**src/rtl/nor_array_tester.sv**
```systemverilog
// nor_array_tester: sweeps every input vector into a PAIRS-wide NOR array, checks each output against ~(a|b), counts failing vectors and records the first one (clk/rst_n/start in; dut_in out, dut_out in; busy/done/pass/err_count/fail_valid/first_fail out)
module nor_array_tester #(
    parameter int PAIRS  = 4,
    parameter int SETTLE = 1
) (
    input  logic                 clk,
    input  logic                 rst_n,
    input  logic                 start,
    output logic [2*PAIRS-1:0]   dut_in,
    input  logic [PAIRS-1:0]     dut_out,
    output logic                 busy,
    output logic                 done,
    output logic                 pass,
    output logic [2*PAIRS:0]     err_count,
    output logic                 fail_valid,
    output logic [2*PAIRS-1:0]   first_fail
);
    localparam int VW = 2 * PAIRS;
    typedef enum logic [2:0] {IDLE, DRIVE, WAIT, CHECK, DONE} state_t;
    state_t          state_q, state_d;
    logic [VW-1:0]   vec_q, vec_d, din_q, din_d, ff_q, ff_d;
    logic [VW:0]     err_q, err_d;
    logic [3:0]      cnt_q, cnt_d;
    logic            fv_q, fv_d, busy_q, busy_d, done_q, done_d, pass_q, pass_d;
    logic [PAIRS-1:0] exp_out;
    logic            mismatch;
    always_comb begin
        exp_out = '0;
        for (int k = 0; k < PAIRS; k++) exp_out[k] = ~(din_q[2*k] | din_q[2*k+1]);
    end
    // case inequality so an X/Z output from the array registers as a failure
    assign mismatch = (dut_out !== exp_out);
    always_comb begin
        state_d = state_q;
        vec_d   = vec_q;
        din_d   = din_q;
        ff_d    = ff_q;
        err_d   = err_q;
        cnt_d   = cnt_q;
        fv_d    = fv_q;
        case (state_q)
            IDLE, DONE: if (start) begin
                err_d   = '0;
                fv_d    = 1'b0;
                ff_d    = '0;
                vec_d   = '0;
                state_d = DRIVE;
            end
            DRIVE: begin
                din_d   = vec_q;
                cnt_d   = 4'(SETTLE);
                state_d = WAIT;
            end
            WAIT: begin
                cnt_d   = cnt_q - 4'd1;
                state_d = (cnt_q == 4'd1) ? CHECK : WAIT;
            end
            CHECK: begin
                if (mismatch) begin
                    err_d = err_q + 1'b1;
                    if (!fv_q) begin
                        ff_d = din_q;
                        fv_d = 1'b1;
                    end
                end
                vec_d   = (vec_q == '1) ? vec_q : vec_q + 1'b1;
                state_d = (vec_q == '1) ? DONE : DRIVE;
            end
            default: state_d = IDLE;
        endcase
        busy_d = (state_d == DRIVE) || (state_d == WAIT) || (state_d == CHECK);
        done_d = (state_d == DONE);
        pass_d = done_d && (err_d == '0);
    end
    always_ff @(posedge clk or negedge rst_n) begin
        if (!rst_n) begin
            state_q <= IDLE;
            vec_q   <= '0;
            din_q   <= '0;
            ff_q    <= '0;
            err_q   <= '0;
            cnt_q   <= '0;
            fv_q    <= 1'b0;
            busy_q  <= 1'b0;
            done_q  <= 1'b0;
            pass_q  <= 1'b0;
        end else begin
            state_q <= state_d;
            vec_q   <= vec_d;
            din_q   <= din_d;
            ff_q    <= ff_d;
            err_q   <= err_d;
            cnt_q   <= cnt_d;
            fv_q    <= fv_d;
            busy_q  <= busy_d;
            done_q  <= done_d;
            pass_q  <= pass_d;
        end
    end
    assign dut_in     = din_q;
    assign busy       = busy_q;
    assign done       = done_q;
    assign pass       = pass_q;
    assign err_count  = err_q;
    assign fail_valid = fv_q;
    assign first_fail = ff_q;
endmodule

```
**config.mk**
```make
export PLATFORM = ihp-sg13g2
export DESIGN_NAME = nor_array_tester
export DESIGN_NICKNAME = d
export VERILOG_FILES = /design/src/rtl/nor_array_tester.sv
export SDC_FILE = /design/constraint.sdc
export NUM_CORES = 1
export LEC_CHECK = 0
export ABC_AREA = 1
export BUFFER_PORTS_ARGS = -buffer_cell sg13g2_buf_4
export CAP_MARGIN = 20
export CORE_MARGIN = 17
export CORE_UTILIZATION = 55
export DETAILED_ROUTE_END_ITERATION = 8
export HOLD_SLACK_MARGIN = 0.03
export PLACE_DENSITY = 0.8
export SKIP_LAST_GASP = 1
export SYNTH_ARGS = -nofsm -noshare
export SYNTH_HDL_FRONTEND = slang
export SYNTH_SLANG_ARGS = --single-unit
```
**constraint.sdc**
```tcl
create_clock -name clk -period 1.6 [get_ports clk]
set_input_delay 0.4 -clock clk [delete_from_list [all_inputs] [get_ports clk]]
set_output_delay 0.4 -clock clk [all_outputs]
set_load 0.01 [all_outputs]
```
======== After elaboration in Yosys (flattened, before gate mapping) ========
Index checks and enable logic that the tools add are counted.
storage, ports and cells
  register bits after elaboration ......... 44
  input bits .............................. 7
  output and inout bits ................... 29
cells by class
  add/subtract/negate cells ............... 3
  equality and inequality tests ........... 15
  mux-type cells .......................... 17
  bitwise gates (word level) .............. 8
  reductions and logical operators ........ 11
operators by type and width
  cell                                              count
  two-way mux 8 bit                                 4
  case mux 8 bit (2 select lines)                   2
  two-way mux 9 bit                                 2
  case mux 9 bit (2 select lines)                   1
  == test 3 x 2 -> 1 bit, second input constant     4
  case mux 3 bit (4 select lines)                   1
  adder 9 x 1 -> 9 bit, second input constant       1
  logical NOT 9 bit                                 1
  adder 8 x 1 -> 8 bit, second input constant       1
  == test 8 bit, second input constant              1
  != test 2 bit, second input constant              4
  case mux 4 bit (2 select lines)                   1
  == test 3 x 1 -> 1 bit, second input constant     2
  == test 3 bit, second input constant              2
  two-way mux 3 bit                                 2
  AND reduction 3 bit                               2
  == test 4 x 1 -> 1 bit, second input constant     1
  !== test 4 bit                                    1
  NOT 1 bit                                         4
  bitwise OR 1 bit                                  4
  AND reduction 4 bit                               1
  nonzero test 2 bit                                2
  subtractor 4 x 1 -> 4 bit, second input constant  1
  logical NOT 3 bit                                 1
  5 further kinds                                   8

======== Longest topological paths before layout ========
Gate-level depths: netlist of run 1.
  depth after elaboration ................. 7
  gate-level depth with buffers ........... 13

======== Least setup slack after synthesis of run 1 ========
Ideal clock, no wire load.
  kind .................................... input to register
  from .................................... input port dut_out[2]
  to ...................................... register pass_q, in the netlist pass
  setup time .............................. 127 ps
  arrival ................................. 1,257 ps
  data required time ...................... 1,473 ps
  slack ................................... 216 ps
  stages on the path ...................... 10
  path buffers ............................ 0
  path through ............................ inv_1 > xnor2_1 > nor2_1 > nand2_2 > nand4_1 > nor3_2 > nand3_1 > nand2_1 > nand3_1 > nor3_2
between the ends
  longest elaborated chain between the ends .. 5
ends and longest elaborated chain
  what                             line  RTL
  start: declaration               10    input logic [PAIRS-1:0] dut_out,
  !== test 4 bit                   32    assign mismatch = (dut_out !== exp_out);
  two-way mux 9 bit                59    if (mismatch) begin
  case mux 9 bit (2 select lines)  41    case (state_q)
  logical NOT 9 bit                73    pass_d = done_d && (err_d == '0);
  logical AND 1 bit                73
  net pass_d                       24    logic fv_q, fv_d, busy_q, busy_d, done_q, done_d, pass_q, pass_d;
  end signal: assignment           97    pass_q <= pass_d;
  end: declaration                 24
The timed path passes the listed nets, and every way through them passes these cells.
A chain may end at the register's enable or synchronous reset.

======== Worst setup path in the final report of run 1 ========
  from .................................... register din_q[3], in the netlist dut_in[3]
  to ...................................... register pass_q, in the netlist pass
between the ends
  longest elaborated chain between the ends .. 7
ends and longest elaborated chain
  what                             line  RTL
  start: declaration               21    logic [VW-1:0] vec_q, vec_d, din_q, din_d, ff_q, ff_d;
  start signal: assignment         90    din_q <= din_d;
  bitwise OR 1 bit                 29    for (int k = 0; k < PAIRS; k++) exp_out[k] = ~(din_q[2*k] | din_q[2*k+1]);
  NOT 1 bit                        29
  !== test 4 bit                   32
  two-way mux 9 bit                59
  case mux 9 bit (2 select lines)  41
  net err_d[7]                     22    logic [VW:0] err_q, err_d;
  logical NOT 9 bit                73
  logical AND 1 bit                73
  net pass_d                       24
The timed path passes the listed nets, and every way through them passes these cells.

==> flow_metrics.tcl, run 1 <==
set metrics [dict create \
    power_uw 3730 \
    final_layout_size_suffix_gt1_share_pct 20.67 \
    initial_core_util_pct 57.06 \
    dieArea_um2 13450 \
    period_share_pct 91.28 \
    final_util_pct 69.72 \
    fin_skew_ns 0.004652 \
    clock_path_buffers 2 \
    clock-sinks 43 \
    critPathMostFrequentCell "nor3_2" \
    gp_congestion 0.4973 \
    dp_hpwl_um 4880 \
    critPathBufInv 1 \
    track_usage_pct 6.675 \
    rsz0062_at_grt "no" \
    die_x_um 116.0 \
    postCtsHoldBufs 0 \
    path_cells "nor2_2 > xor2_1 > nor2_1 > nand2_2 > nand4_1 > nor3_2 > nand3_1 > buf_1 > nand2_1 > and2_1 > nor3_2" \
    antenna_found_initial 0 \
    clk_latency_ns 0.22 \
    seqPwrFrac_pct 58.0 \
    synthTopCellsByArea "dfrbpq_1 57%, inv_1 6.2%, nand2_1 6.1%" \
    status "finished, final reports clean" \
    synth.net_count 241 \
    grt_first_pass_wirelength_um 10100 \
    fmax_ghz 0.6847 \
    nNetsFinal 304 \
    drv_fanout 0 \
    synth_top_area_cell "dfrbpq_1" \
    worst_pin_slew_ns 0.3825 \
    ant_nets 0 \
    row_count 21 \
    diodes 0 \
    die_y_um 116.0 \
    cap_violations 0 \
    clock_power_share_pct 12.1 \
    final_area_um2 4516 \
    drt_first_iter_violations 90 \
    grt_max_degree 9 \
    avgSynthCellArea_um2 15.79 \
    avgRoutedWirePerCell_um 20.97 \
    max_stage_delay_ns 0.21 \
    synth.most_common_cell "dfrbpq_1" \
    dpl_cell_area_um2 4333 \
    switching_share_pct 27.12 \
    tap_cells 0 \
    path_max_fanout 5 \
    p_per_area_nw_per_um2 825.9 \
    drt-total-wl_um 6290 \
    drc 0 \
    cts_root_buf "buf_4" \
    critPathCaptureType "flop" \
    p_int_uw 2718 \
    cts_tree "built" \
    grt_pass1_vias 1675 \
    post-place-ws_ns 0.004704 \
    core_area_um2 6477 \
    fin_ws_ns 0.1395 \
    startpoint_type "flop" \
    syn_to_final_growth_pct 22.19 \
    p_comb_share_pct 29.9 \
    critical_path_class "reg2reg" \
    finalCriticalPeriod_ns 1.460 \
    hold_viol_final 0 \
    ys_ff_latch 43 \
    cp_slowest_cell "dfrbpq_2" \
    final-setup-viol-count 0 \
    cp_data_required_time_ns 1.71 \
    cts_buffers 9 \
    via_per_inst 5.487 \
    p_leak_uw 0.1494 \
    grt_overflow_total 0 \
    slew_violations 0 \
    ys_seq_area_share_pct 57.00 \
    io_pins 36 \
    syn_area_um2 3696 \
    synthTopCellsByCount "43 x dfrbpq_1, 42 x inv_1, 31 x nand2_1" \
    synth_top_cell_area_share_pct 57.00 \
    relSlewSlack_pct 84.75 \
    clk_pin_slew_ns 0.04 \
    port_buffers 35 \
    firstDrtPassIters 4 \
    peakVddDrop_mv 4.530 \
    min_path_type "reg2reg" \
    synthCells 234 \
    synth_flop_cell "dfrbpq_1" \
    vias 1646 \
    ys_warn_count 1 \
    worstPathArrival_ns 1.57 \
    htree_levels 3 \
    yosys.cell_types.count 23 \
    switchingPower_uw 1012 \
    cp_top_family "simple AND/OR/NAND/NOR gates" \
    tns_ns 0 \
]
## cell usage in the layout (no fill, tap or decap), types with 2 or more instances in the layout
cell type,synthesis,layout
inv_1,42,47
buf_4,0,44
dfrbpq_1,43,41
nand2_1,31,31
o21ai_1,22,22
nand3_1,19,19
nor2_1,20,18
buf_1,3,17
a21oi_1,15,15
nand4_1,6,6
nor3_1,6,6
nor2_2,3,5
xnor2_1,5,5
nor3_2,4,4
xor2_1,3,3
nand2b_1,3,3
buf_2,1,3
nand2_2,2,2
dfrbpq_2,0,2
## cell type report
type / instances / area (um2)
sequential: 43 / 2110
fill: 318 / 1961
multi-input combinational: 145 / 1337
timing repair buffer: 56 / 682.2
inverter: 42 / 228.6
clock buffer: 9 / 130.6
clock inverter: 5 / 27.22
## power by group through the flow
stage	Combinational [uW]	Sequential [uW]	Clock, uW
floorplan	544	2180	0
global placement	1080	2160	0
detailed placement	1110	2170	0
CTS	1120	2150	467
global route	1250	2190	504
finish	1110	2160	453
## through the flow
step | hold slack [ns] | cells
floorplan | 0.2713 | 234
global placement | 0.2851 | 284
detailed placement | 0.2930 | 284
CTS | 0.3060 | 298
global route | 0.3227 | 300
finish | 0.3012 | 300
## worst reg2reg max path, delay by kind of cell (launching register included)
kind	cells	stage delay, ns
xor+xnor	1	0.14
buf+inv	1	0.10
flops	1	0.21
simple gates	9	0.91
## timing repair
| item | in CTS | in global routing |
|---|---|---|
| endpoints found under the setup margin | 0 | 1 |
| setup buffers | 0 | 2 |
| gates resized for setup | 0 | 4 |
## metal layers
metal / track usage (%) / wire length (um)
Metal2: 17.10 / 3318
Metal4: 0 / 176
Metal3: 10.47 / 2795
Metal5: 0 / 0
## sequential cells by signal, indices dropped and copies added (netlist names)
name	count
busy	1
cnt_q	4
done	1
dut_in	8
err_count	9
fail_valid	1
first_fail	8
pass	1
state_q	2
vec_q	8
## worst paths after layout
path                                            from                        end  slack, ns  cells after the start
setup / recovery               dut_in[3]$_DFFE_PN0P_             pass$_DFF_PN0_       0.14                     11
hold / removal             first_fail[4]$_DFFE_PN0P_  first_fail[4]$_DFFE_PN0P_       0.30                      2
setup reg to reg               dut_in[3]$_DFFE_PN0P_             pass$_DFF_PN0_       0.14                     11
hold reg to reg            first_fail[4]$_DFFE_PN0P_  first_fail[4]$_DFFE_PN0P_       0.30                      2
max in group asynchronous                      rst_n      dut_in[4]$_DFFE_PN0P_       0.76                      3
min in group asynchronous                      rst_n     err_count[8]$_DFF_PN0_       0.37                      1
## cells by family after synthesis
logic type / count (synthesis) / share of synthesized area (%)
AOI/OAI and AO/OA: 38 / 9.426
buffers and inverters: 46 / 7.020
DFF: 43 / 57.00
and+or+nand+nor: 99 / 23.42
xor gates and xnor gates: 8 / 3.142
No activity file was read; power rests on OpenSTA's default activity.
==> run 2: changes to the inputs <==
--- a/config.mk
+++ b/config.mk
@@ -7,12 +7,14 @@
 export LEC_CHECK = 0
 export ABC_AREA = 1
 export BUFFER_PORTS_ARGS = -buffer_cell sg13g2_buf_4
-export CAP_MARGIN = 20
+export CAP_MARGIN = 25
 export CORE_MARGIN = 17
 export CORE_UTILIZATION = 55
 export DETAILED_ROUTE_END_ITERATION = 8
 export HOLD_SLACK_MARGIN = 0.03
+export MAX_ROUTING_LAYER = Metal4
 export PLACE_DENSITY = 0.8
+export RECOVER_POWER = 25
 export SKIP_LAST_GASP = 1
 export SYNTH_ARGS = -nofsm -noshare
 export SYNTH_HDL_FRONTEND = slang
==> flow_metrics.tcl, run 2 (synthesis results as in run 1) <==
set metrics [dict create \
    die_x_um 116.0 \
    vias 1671 \
    worstSetupEndpoint "pass$_DFF_PN0_" \
    dp_cells 284 \
    p_per_area_nw_per_um2 828.1 \
    final_layout_size_suffix_gt1_share_pct 20.00 \
    r2r-start "dut_in[3]$_DFFE_PN0P_" \
    peakVddDrop_mv 4.524 \
    hold_viol_final 0 \
    regToRegSetupSlack_ns 0.14 \
    drt_first_iter_violations 65 \
    path_max_fanout 5 \
    drt-total-wl_um 6295 \
    dp_hpwl_um 4880 \
    rsz0062_at_grt "no" \
    dieArea_um2 13450 \
    tap_cells 0 \
    grt_max_degree 9 \
    port_buffers 35 \
    ant_nets 0 \
    grt_first_pass_wirelength_um 10160 \
    final_area_um2 4507 \
    startpoint_type "flop" \
    row_count 21 \
    slew_violations 0 \
    avgRoutedWirePerCell_um 20.98 \
    fin_cells 300 \
    postCtsHoldBufs 0 \
    worst_pin_slew_ns 0.3909 \
    htree_levels 3 \
    r2r_cells 11 \
    worstSetupStartpoint "dut_in[3]$_DFFE_PN0P_" \
    critical_path_class "reg2reg" \
    cap_violations 0 \
    largest_reg_flops 9 \
    grt_overflow_total 0 \
    drc 0 \
    layout_commonest_cell "inv_1" \
    clk_pin_slew_ns 0.04 \
    mostFrequentLayoutCells "47 x inv_1, 43 x buf_4, 41 x dfrbpq_1" \
    nNetsFinal 304 \
    track_usage_pct 9.356 \
    io_pins 36 \
    period_share_pct 91.48 \
    diodes 0 \
    fin_skew_ns 0.005599 \
    grt_pass1_vias 1682 \
    core_area_um2 6477 \
    p_leak_uw 0.1495 \
    status "finished, final reports clean" \
    hold_path_startpoint "first_fail[4]$_DFFE_PN0P_" \
    fmax_ghz 0.6832 \
    cp_data_required_time_ns 1.71 \
    r2r-end "pass$_DFF_PN0_" \
    relSlewSlack_pct 84.41 \
    finalCriticalPeriod_ns 1.464 \
    final-setup-viol-count 0 \
    final_util_pct 69.58 \
    via_per_inst 5.570 \
    dpl_cell_area_um2 4333 \
    critPathCaptureType "flop" \
    power_uw 3732 \
    initial_core_util_pct 57.06 \
    drv_fanout 0 \
    tns_ns 0 \
    n_fill_cell 320 \
    cts_buffers 9 \
    worstPathArrival_ns 1.58 \
    antenna_found_initial 0 \
    clk_latency_ns 0.23 \
    min_path_type "reg2reg" \
    gp_congestion 0.6151 \
    firstDrtPassIters 4 \
    die_y_um 116.0 \
    cts_root_buf "buf_4" \
    syn_to_final_growth_pct 21.94 \
    clock_path_buffers 2 \
    clock-sinks 43 \
    cts_tree "built" \
]
run 2: cell count changes in the layout (fill, tap and decap cells not counted):
cell / before / now
buf_1: 17 / 19
buf_2: 3 / 2
buf_4: 44 / 43
run 2: worst min path at each step:
stage | end | slack, ns | cells past startpoint
2_1_floorplan | cnt_q[3]$_DFFE_PN0P_ | 0.27 | 1
3_3_place_gp | cnt_q[3]$_DFFE_PN0P_ | 0.29 | 1
3_5_place_dp | first_fail[4]$_DFFE_PN0P_ | 0.29 | 2
4_1_cts | first_fail[4]$_DFFE_PN0P_ | 0.31 | 2
5_1_grt | first_fail[3]$_DFFE_PN0P_ | 0.32 | 2
6_report | first_fail[4]$_DFFE_PN0P_ | 0.30 | 2
run 2: stage by stage:
stage                     hold slack [ns]  setup WS, ns
final                              0.3016        0.1364
after global routing               0.3227      0.001779
after CTS                          0.3060       0.08631
after detailed placement           0.2930      0.004704
after global placement             0.2851       0.07870
after floorplan                    0.2713        0.2157
run 2: layout make-up:
class	count	area, um2	share of cell area (%)
clock buffer	9	130.6	2.899
clock inverter	5	27.22	0.6039
inverter	42	228.6	5.072
multi-input combinational	145	1337	29.67
sequential	43	2110	46.82
timing repair buffer	56	673.1	14.94
run 2: worst max-delay path, cell delays in order, from the launching register on:
cell and delay (ns):
dfrbpq_2 0.21, nor2_2 0.09, xor2_1 0.14, nor2_1 0.06, nand2_2 0.07, nand4_1 0.15, nor3_2 0.20, nand3_1 0.15
buf_1 0.10, nand2_1 0.04, and2_1 0.10, nor3_2 0.04
run 2: routing by layer:
| layer | track usage, % | vias up | share of wire, % | wire (um) |
|---|---|---|---|---|
| Metal5 | - | - | 0 | 0 |
| Metal4 | 0 | 0 | 1.5 | 94 |
| Metal3 | 10.47 | 23 | 45 | 2802 |
| Metal2 | 17.21 | 733 | 54 | 3398 |
| Metal1 | - | 915 | - | - |
run 2: where the power goes:
group	internal [uW]	switching, uW
combinational	527	587
clock	216	240
sequential	1970	189
total	2720	1020
run 2: repair_timing:
item | 4_1_cts | 5_1_grt
setup buffers | 0 | 2
gates resized for setup | 0 | 4
endpoints found under the setup margin | 0 | 1
==> run 3: changes to the inputs <==
--- a/config.mk
+++ b/config.mk
@@ -5,15 +5,16 @@
 export SDC_FILE = /design/constraint.sdc
 export NUM_CORES = 1
 export LEC_CHECK = 0
-export ABC_AREA = 1
 export BUFFER_PORTS_ARGS = -buffer_cell sg13g2_buf_4
 export CAP_MARGIN = 25
-export CORE_MARGIN = 17
-export CORE_UTILIZATION = 55
+export CELL_PAD_IN_SITES_DETAIL_PLACEMENT = 1
+export CELL_PAD_IN_SITES_GLOBAL_PLACEMENT = 1
+export CORE_MARGIN = 22
+export CORE_UTILIZATION = 46
 export DETAILED_ROUTE_END_ITERATION = 8
 export HOLD_SLACK_MARGIN = 0.03
 export MAX_ROUTING_LAYER = Metal4
-export PLACE_DENSITY = 0.8
+export PLACE_DENSITY_LB_ADDON = 0.1
 export RECOVER_POWER = 25
 export SKIP_LAST_GASP = 1
 export SYNTH_ARGS = -nofsm -noshare
==> flow_metrics.tcl, run 3 <==
set metrics [dict create \
    final_layout_size_suffix_gt1_share_pct 17.20 \
    ant_nets 0 \
    drc 0 \
    syn_to_final_growth_pct 17.50 \
    startpoint_type "flop" \
    diodes 0 \
    dp_hpwl_um 5682 \
    cts.repair.resized 0 \
    port_buffers 35 \
    vias 1719 \
    htree_levels 3 \
    fmax_ghz 0.7207 \
    cp_data_required_time_ns 1.69 \
    layout_commonest_cell "buf_4" \
    mostFrequentLayoutCells "44 x buf_4, 43 x dfrbpq_1, 28 x o21ai_1" \
    p_per_area_nw_per_um2 716.3 \
    grt_pass1_vias 1864 \
    syn_area_um2 3950 \
    synth_top_cell_area_share_pct 53.33 \
    path_cells "or3_1 > nand4_1 > o21ai_1 > mux2_1 > nor4_1" \
    avgRoutedWirePerCell_um 26.53 \
    synth_flop_cell "dfrbpq_1" \
    max_stage_delay_ns 0.29 \
    largest_reg_flops 9 \
    core_area_um2 8361 \
    die_x_um 136.7 \
    slew_violations 0 \
    fin_skew_ns 0.005720 \
    rsz0062_at_grt "no" \
    gp_congestion 0.5787 \
    min_path_type "reg2reg" \
    p_leak_uw 0.2321 \
    cts_root_buf "buf_4" \
    regToRegSetupSlack_ns 0.21 \
    finalCriticalPeriod_ns 1.387 \
    antenna_found_initial 0 \
    whs_ns 0.3232 \
    ys_warn_count 1 \
    firstDrtPassIters 4 \
    synth.net_count 227 \
    worst_pin_slew_ns 0.3307 \
    grt_max_degree 9 \
    critPathCaptureType "flop" \
    io_pins 36 \
    hold_viol_final 0 \
    drt_first_iter_violations 98 \
    final-setup-viol-count 0 \
    postCtsSetupBuffers 0 \
    synthTopCellsByArea "dfrbpq_1 53%, mux2_1 11%, o21ai_1 6.4%" \
    ys_seq_area_share_pct 53.33 \
    track_usage_pct 8.139 \
    clock_path_buffers 2 \
    ys_ff_latch 43 \
    drt-total-wl_um 7402 \
    critical_path_class "reg2reg" \
    via_per_inst 6.161 \
    grt_first_pass_wirelength_um 11890 \
    row_count 24 \
    yosys.cell_types.count 30 \
    dieArea_um2 18680 \
    peakVddDrop_mv 6.110 \
    cts_buffers 9 \
    clk_latency_ns 0.24 \
    status "finished, final reports clean" \
    tap_cells 0 \
    relSlewSlack_pct 86.81 \
    tns_ns 0 \
    postCtsHoldBufs 0 \
    synth.most_common_cell "dfrbpq_1" \
    synthCells 220 \
    nNetsFinal 283 \
    cap_violations 0 \
    synth_top_area_cell "dfrbpq_1" \
    die_y_um 136.7 \
    cts_tree "built" \
    period_share_pct 86.72 \
    avgSynthCellArea_um2 17.95 \
    worstPathArrival_ns 1.48 \
    grt_overflow_total 0 \
    synthTopCellsByCount "43 x dfrbpq_1, 28 x o21ai_1, 24 x mux2_1" \
    cp_slowest_cell "nand4_1" \
    initial_core_util_pct 47.24 \
    clk_pin_slew_ns 0.05 \
    clock-sinks 43 \
    drv_fanout 0 \
    path_max_fanout 5 \
]
[run 3: changes by cell type after synthesis, sizes merged, moves of 8 or more]
cell   change
inv       -29
mux2      +25
nand2     -24
and2      +10
buf        +8
nand3      -8
[run 3: cells by family after synthesis]
family / share of synthesized area [%]
multiplexers: 11.53
flip-flops: 53.33
buffers and inverters: 5.237
XOR/XNOR: 1.102
AND/OR/NAND/NOR: 18.65
AO/OA/AOI/OAI: 10.15
[run 3: routing by layer]
| layer | track usage (%) | wire length [um] | share of wire [%] | vias up |
|---|---|---|---|---|
| Metal1 | - | - | - | 910 |
| Metal4 | 0 | 28 | 0.38 | 0 |
| Metal5 | - | 0 | 0 | - |
| Metal2 | 15.29 | 4155 | 56 | 801 |
| Metal3 | 8.876 | 3218 | 43 | 8 |
[run 3: path summary, 6_finish.rpt]
check                                                from                         to  depth (start not counted)
max in group asynchronous                           rst_n  first_fail[3]$_DFFE_PN0P_                          3
worst max register to register      dut_in[7]$_DFFE_PN0P_             pass$_DFF_PN0_                          5
worst max-delay path                dut_in[7]$_DFFE_PN0P_             pass$_DFF_PN0_                          5
worst min register to register  first_fail[3]$_DFFE_PN0P_  first_fail[3]$_DFFE_PN0P_                          1
worst min-delay path            first_fail[3]$_DFFE_PN0P_  first_fail[3]$_DFFE_PN0P_                          1
min in group asynchronous                           rst_n     err_count[5]$_DFF_PN0_                          1
[run 3: metrics by stage]
stage	instances	area (um2)	total power (uW)	util (%)	setup slack (ns)
5_1_grt	279	4641	3513	55.51	0.07408
6_report	279	4641	3325	55.51	0.2125
3_5_place_dp	265	4492	2892	53.73	0.007015
3_3_place_gp	265	4492	2866	53.73	0.07264
2_1_floorplan	220	3950	2569	-	0.2751
4_1_cts	279	4650	3354	55.62	0.1959
[run 3: critical path: cells and delay by family (launching register included)]
kind,cells,cell delay [ns]
compound gates,1,0.23
flops,1,0.24
mux,1,0.21
simple gates,3,0.56
[run 3: cell type report]
cell class	count	area (um2)
Fill cell	558	3720
Clock inverter	5	27.22
Clock buffer	9	130.6
Inverter	13	70.76
Timing Repair Buffer	57	669.5
Multi-Input combinational cell	152	1637
Sequential cell	43	2107
[run 3: report_power, final]
group          switching (uW)  internal, uW
clock                     254           216
sequential                159          1780
combinational             458           454
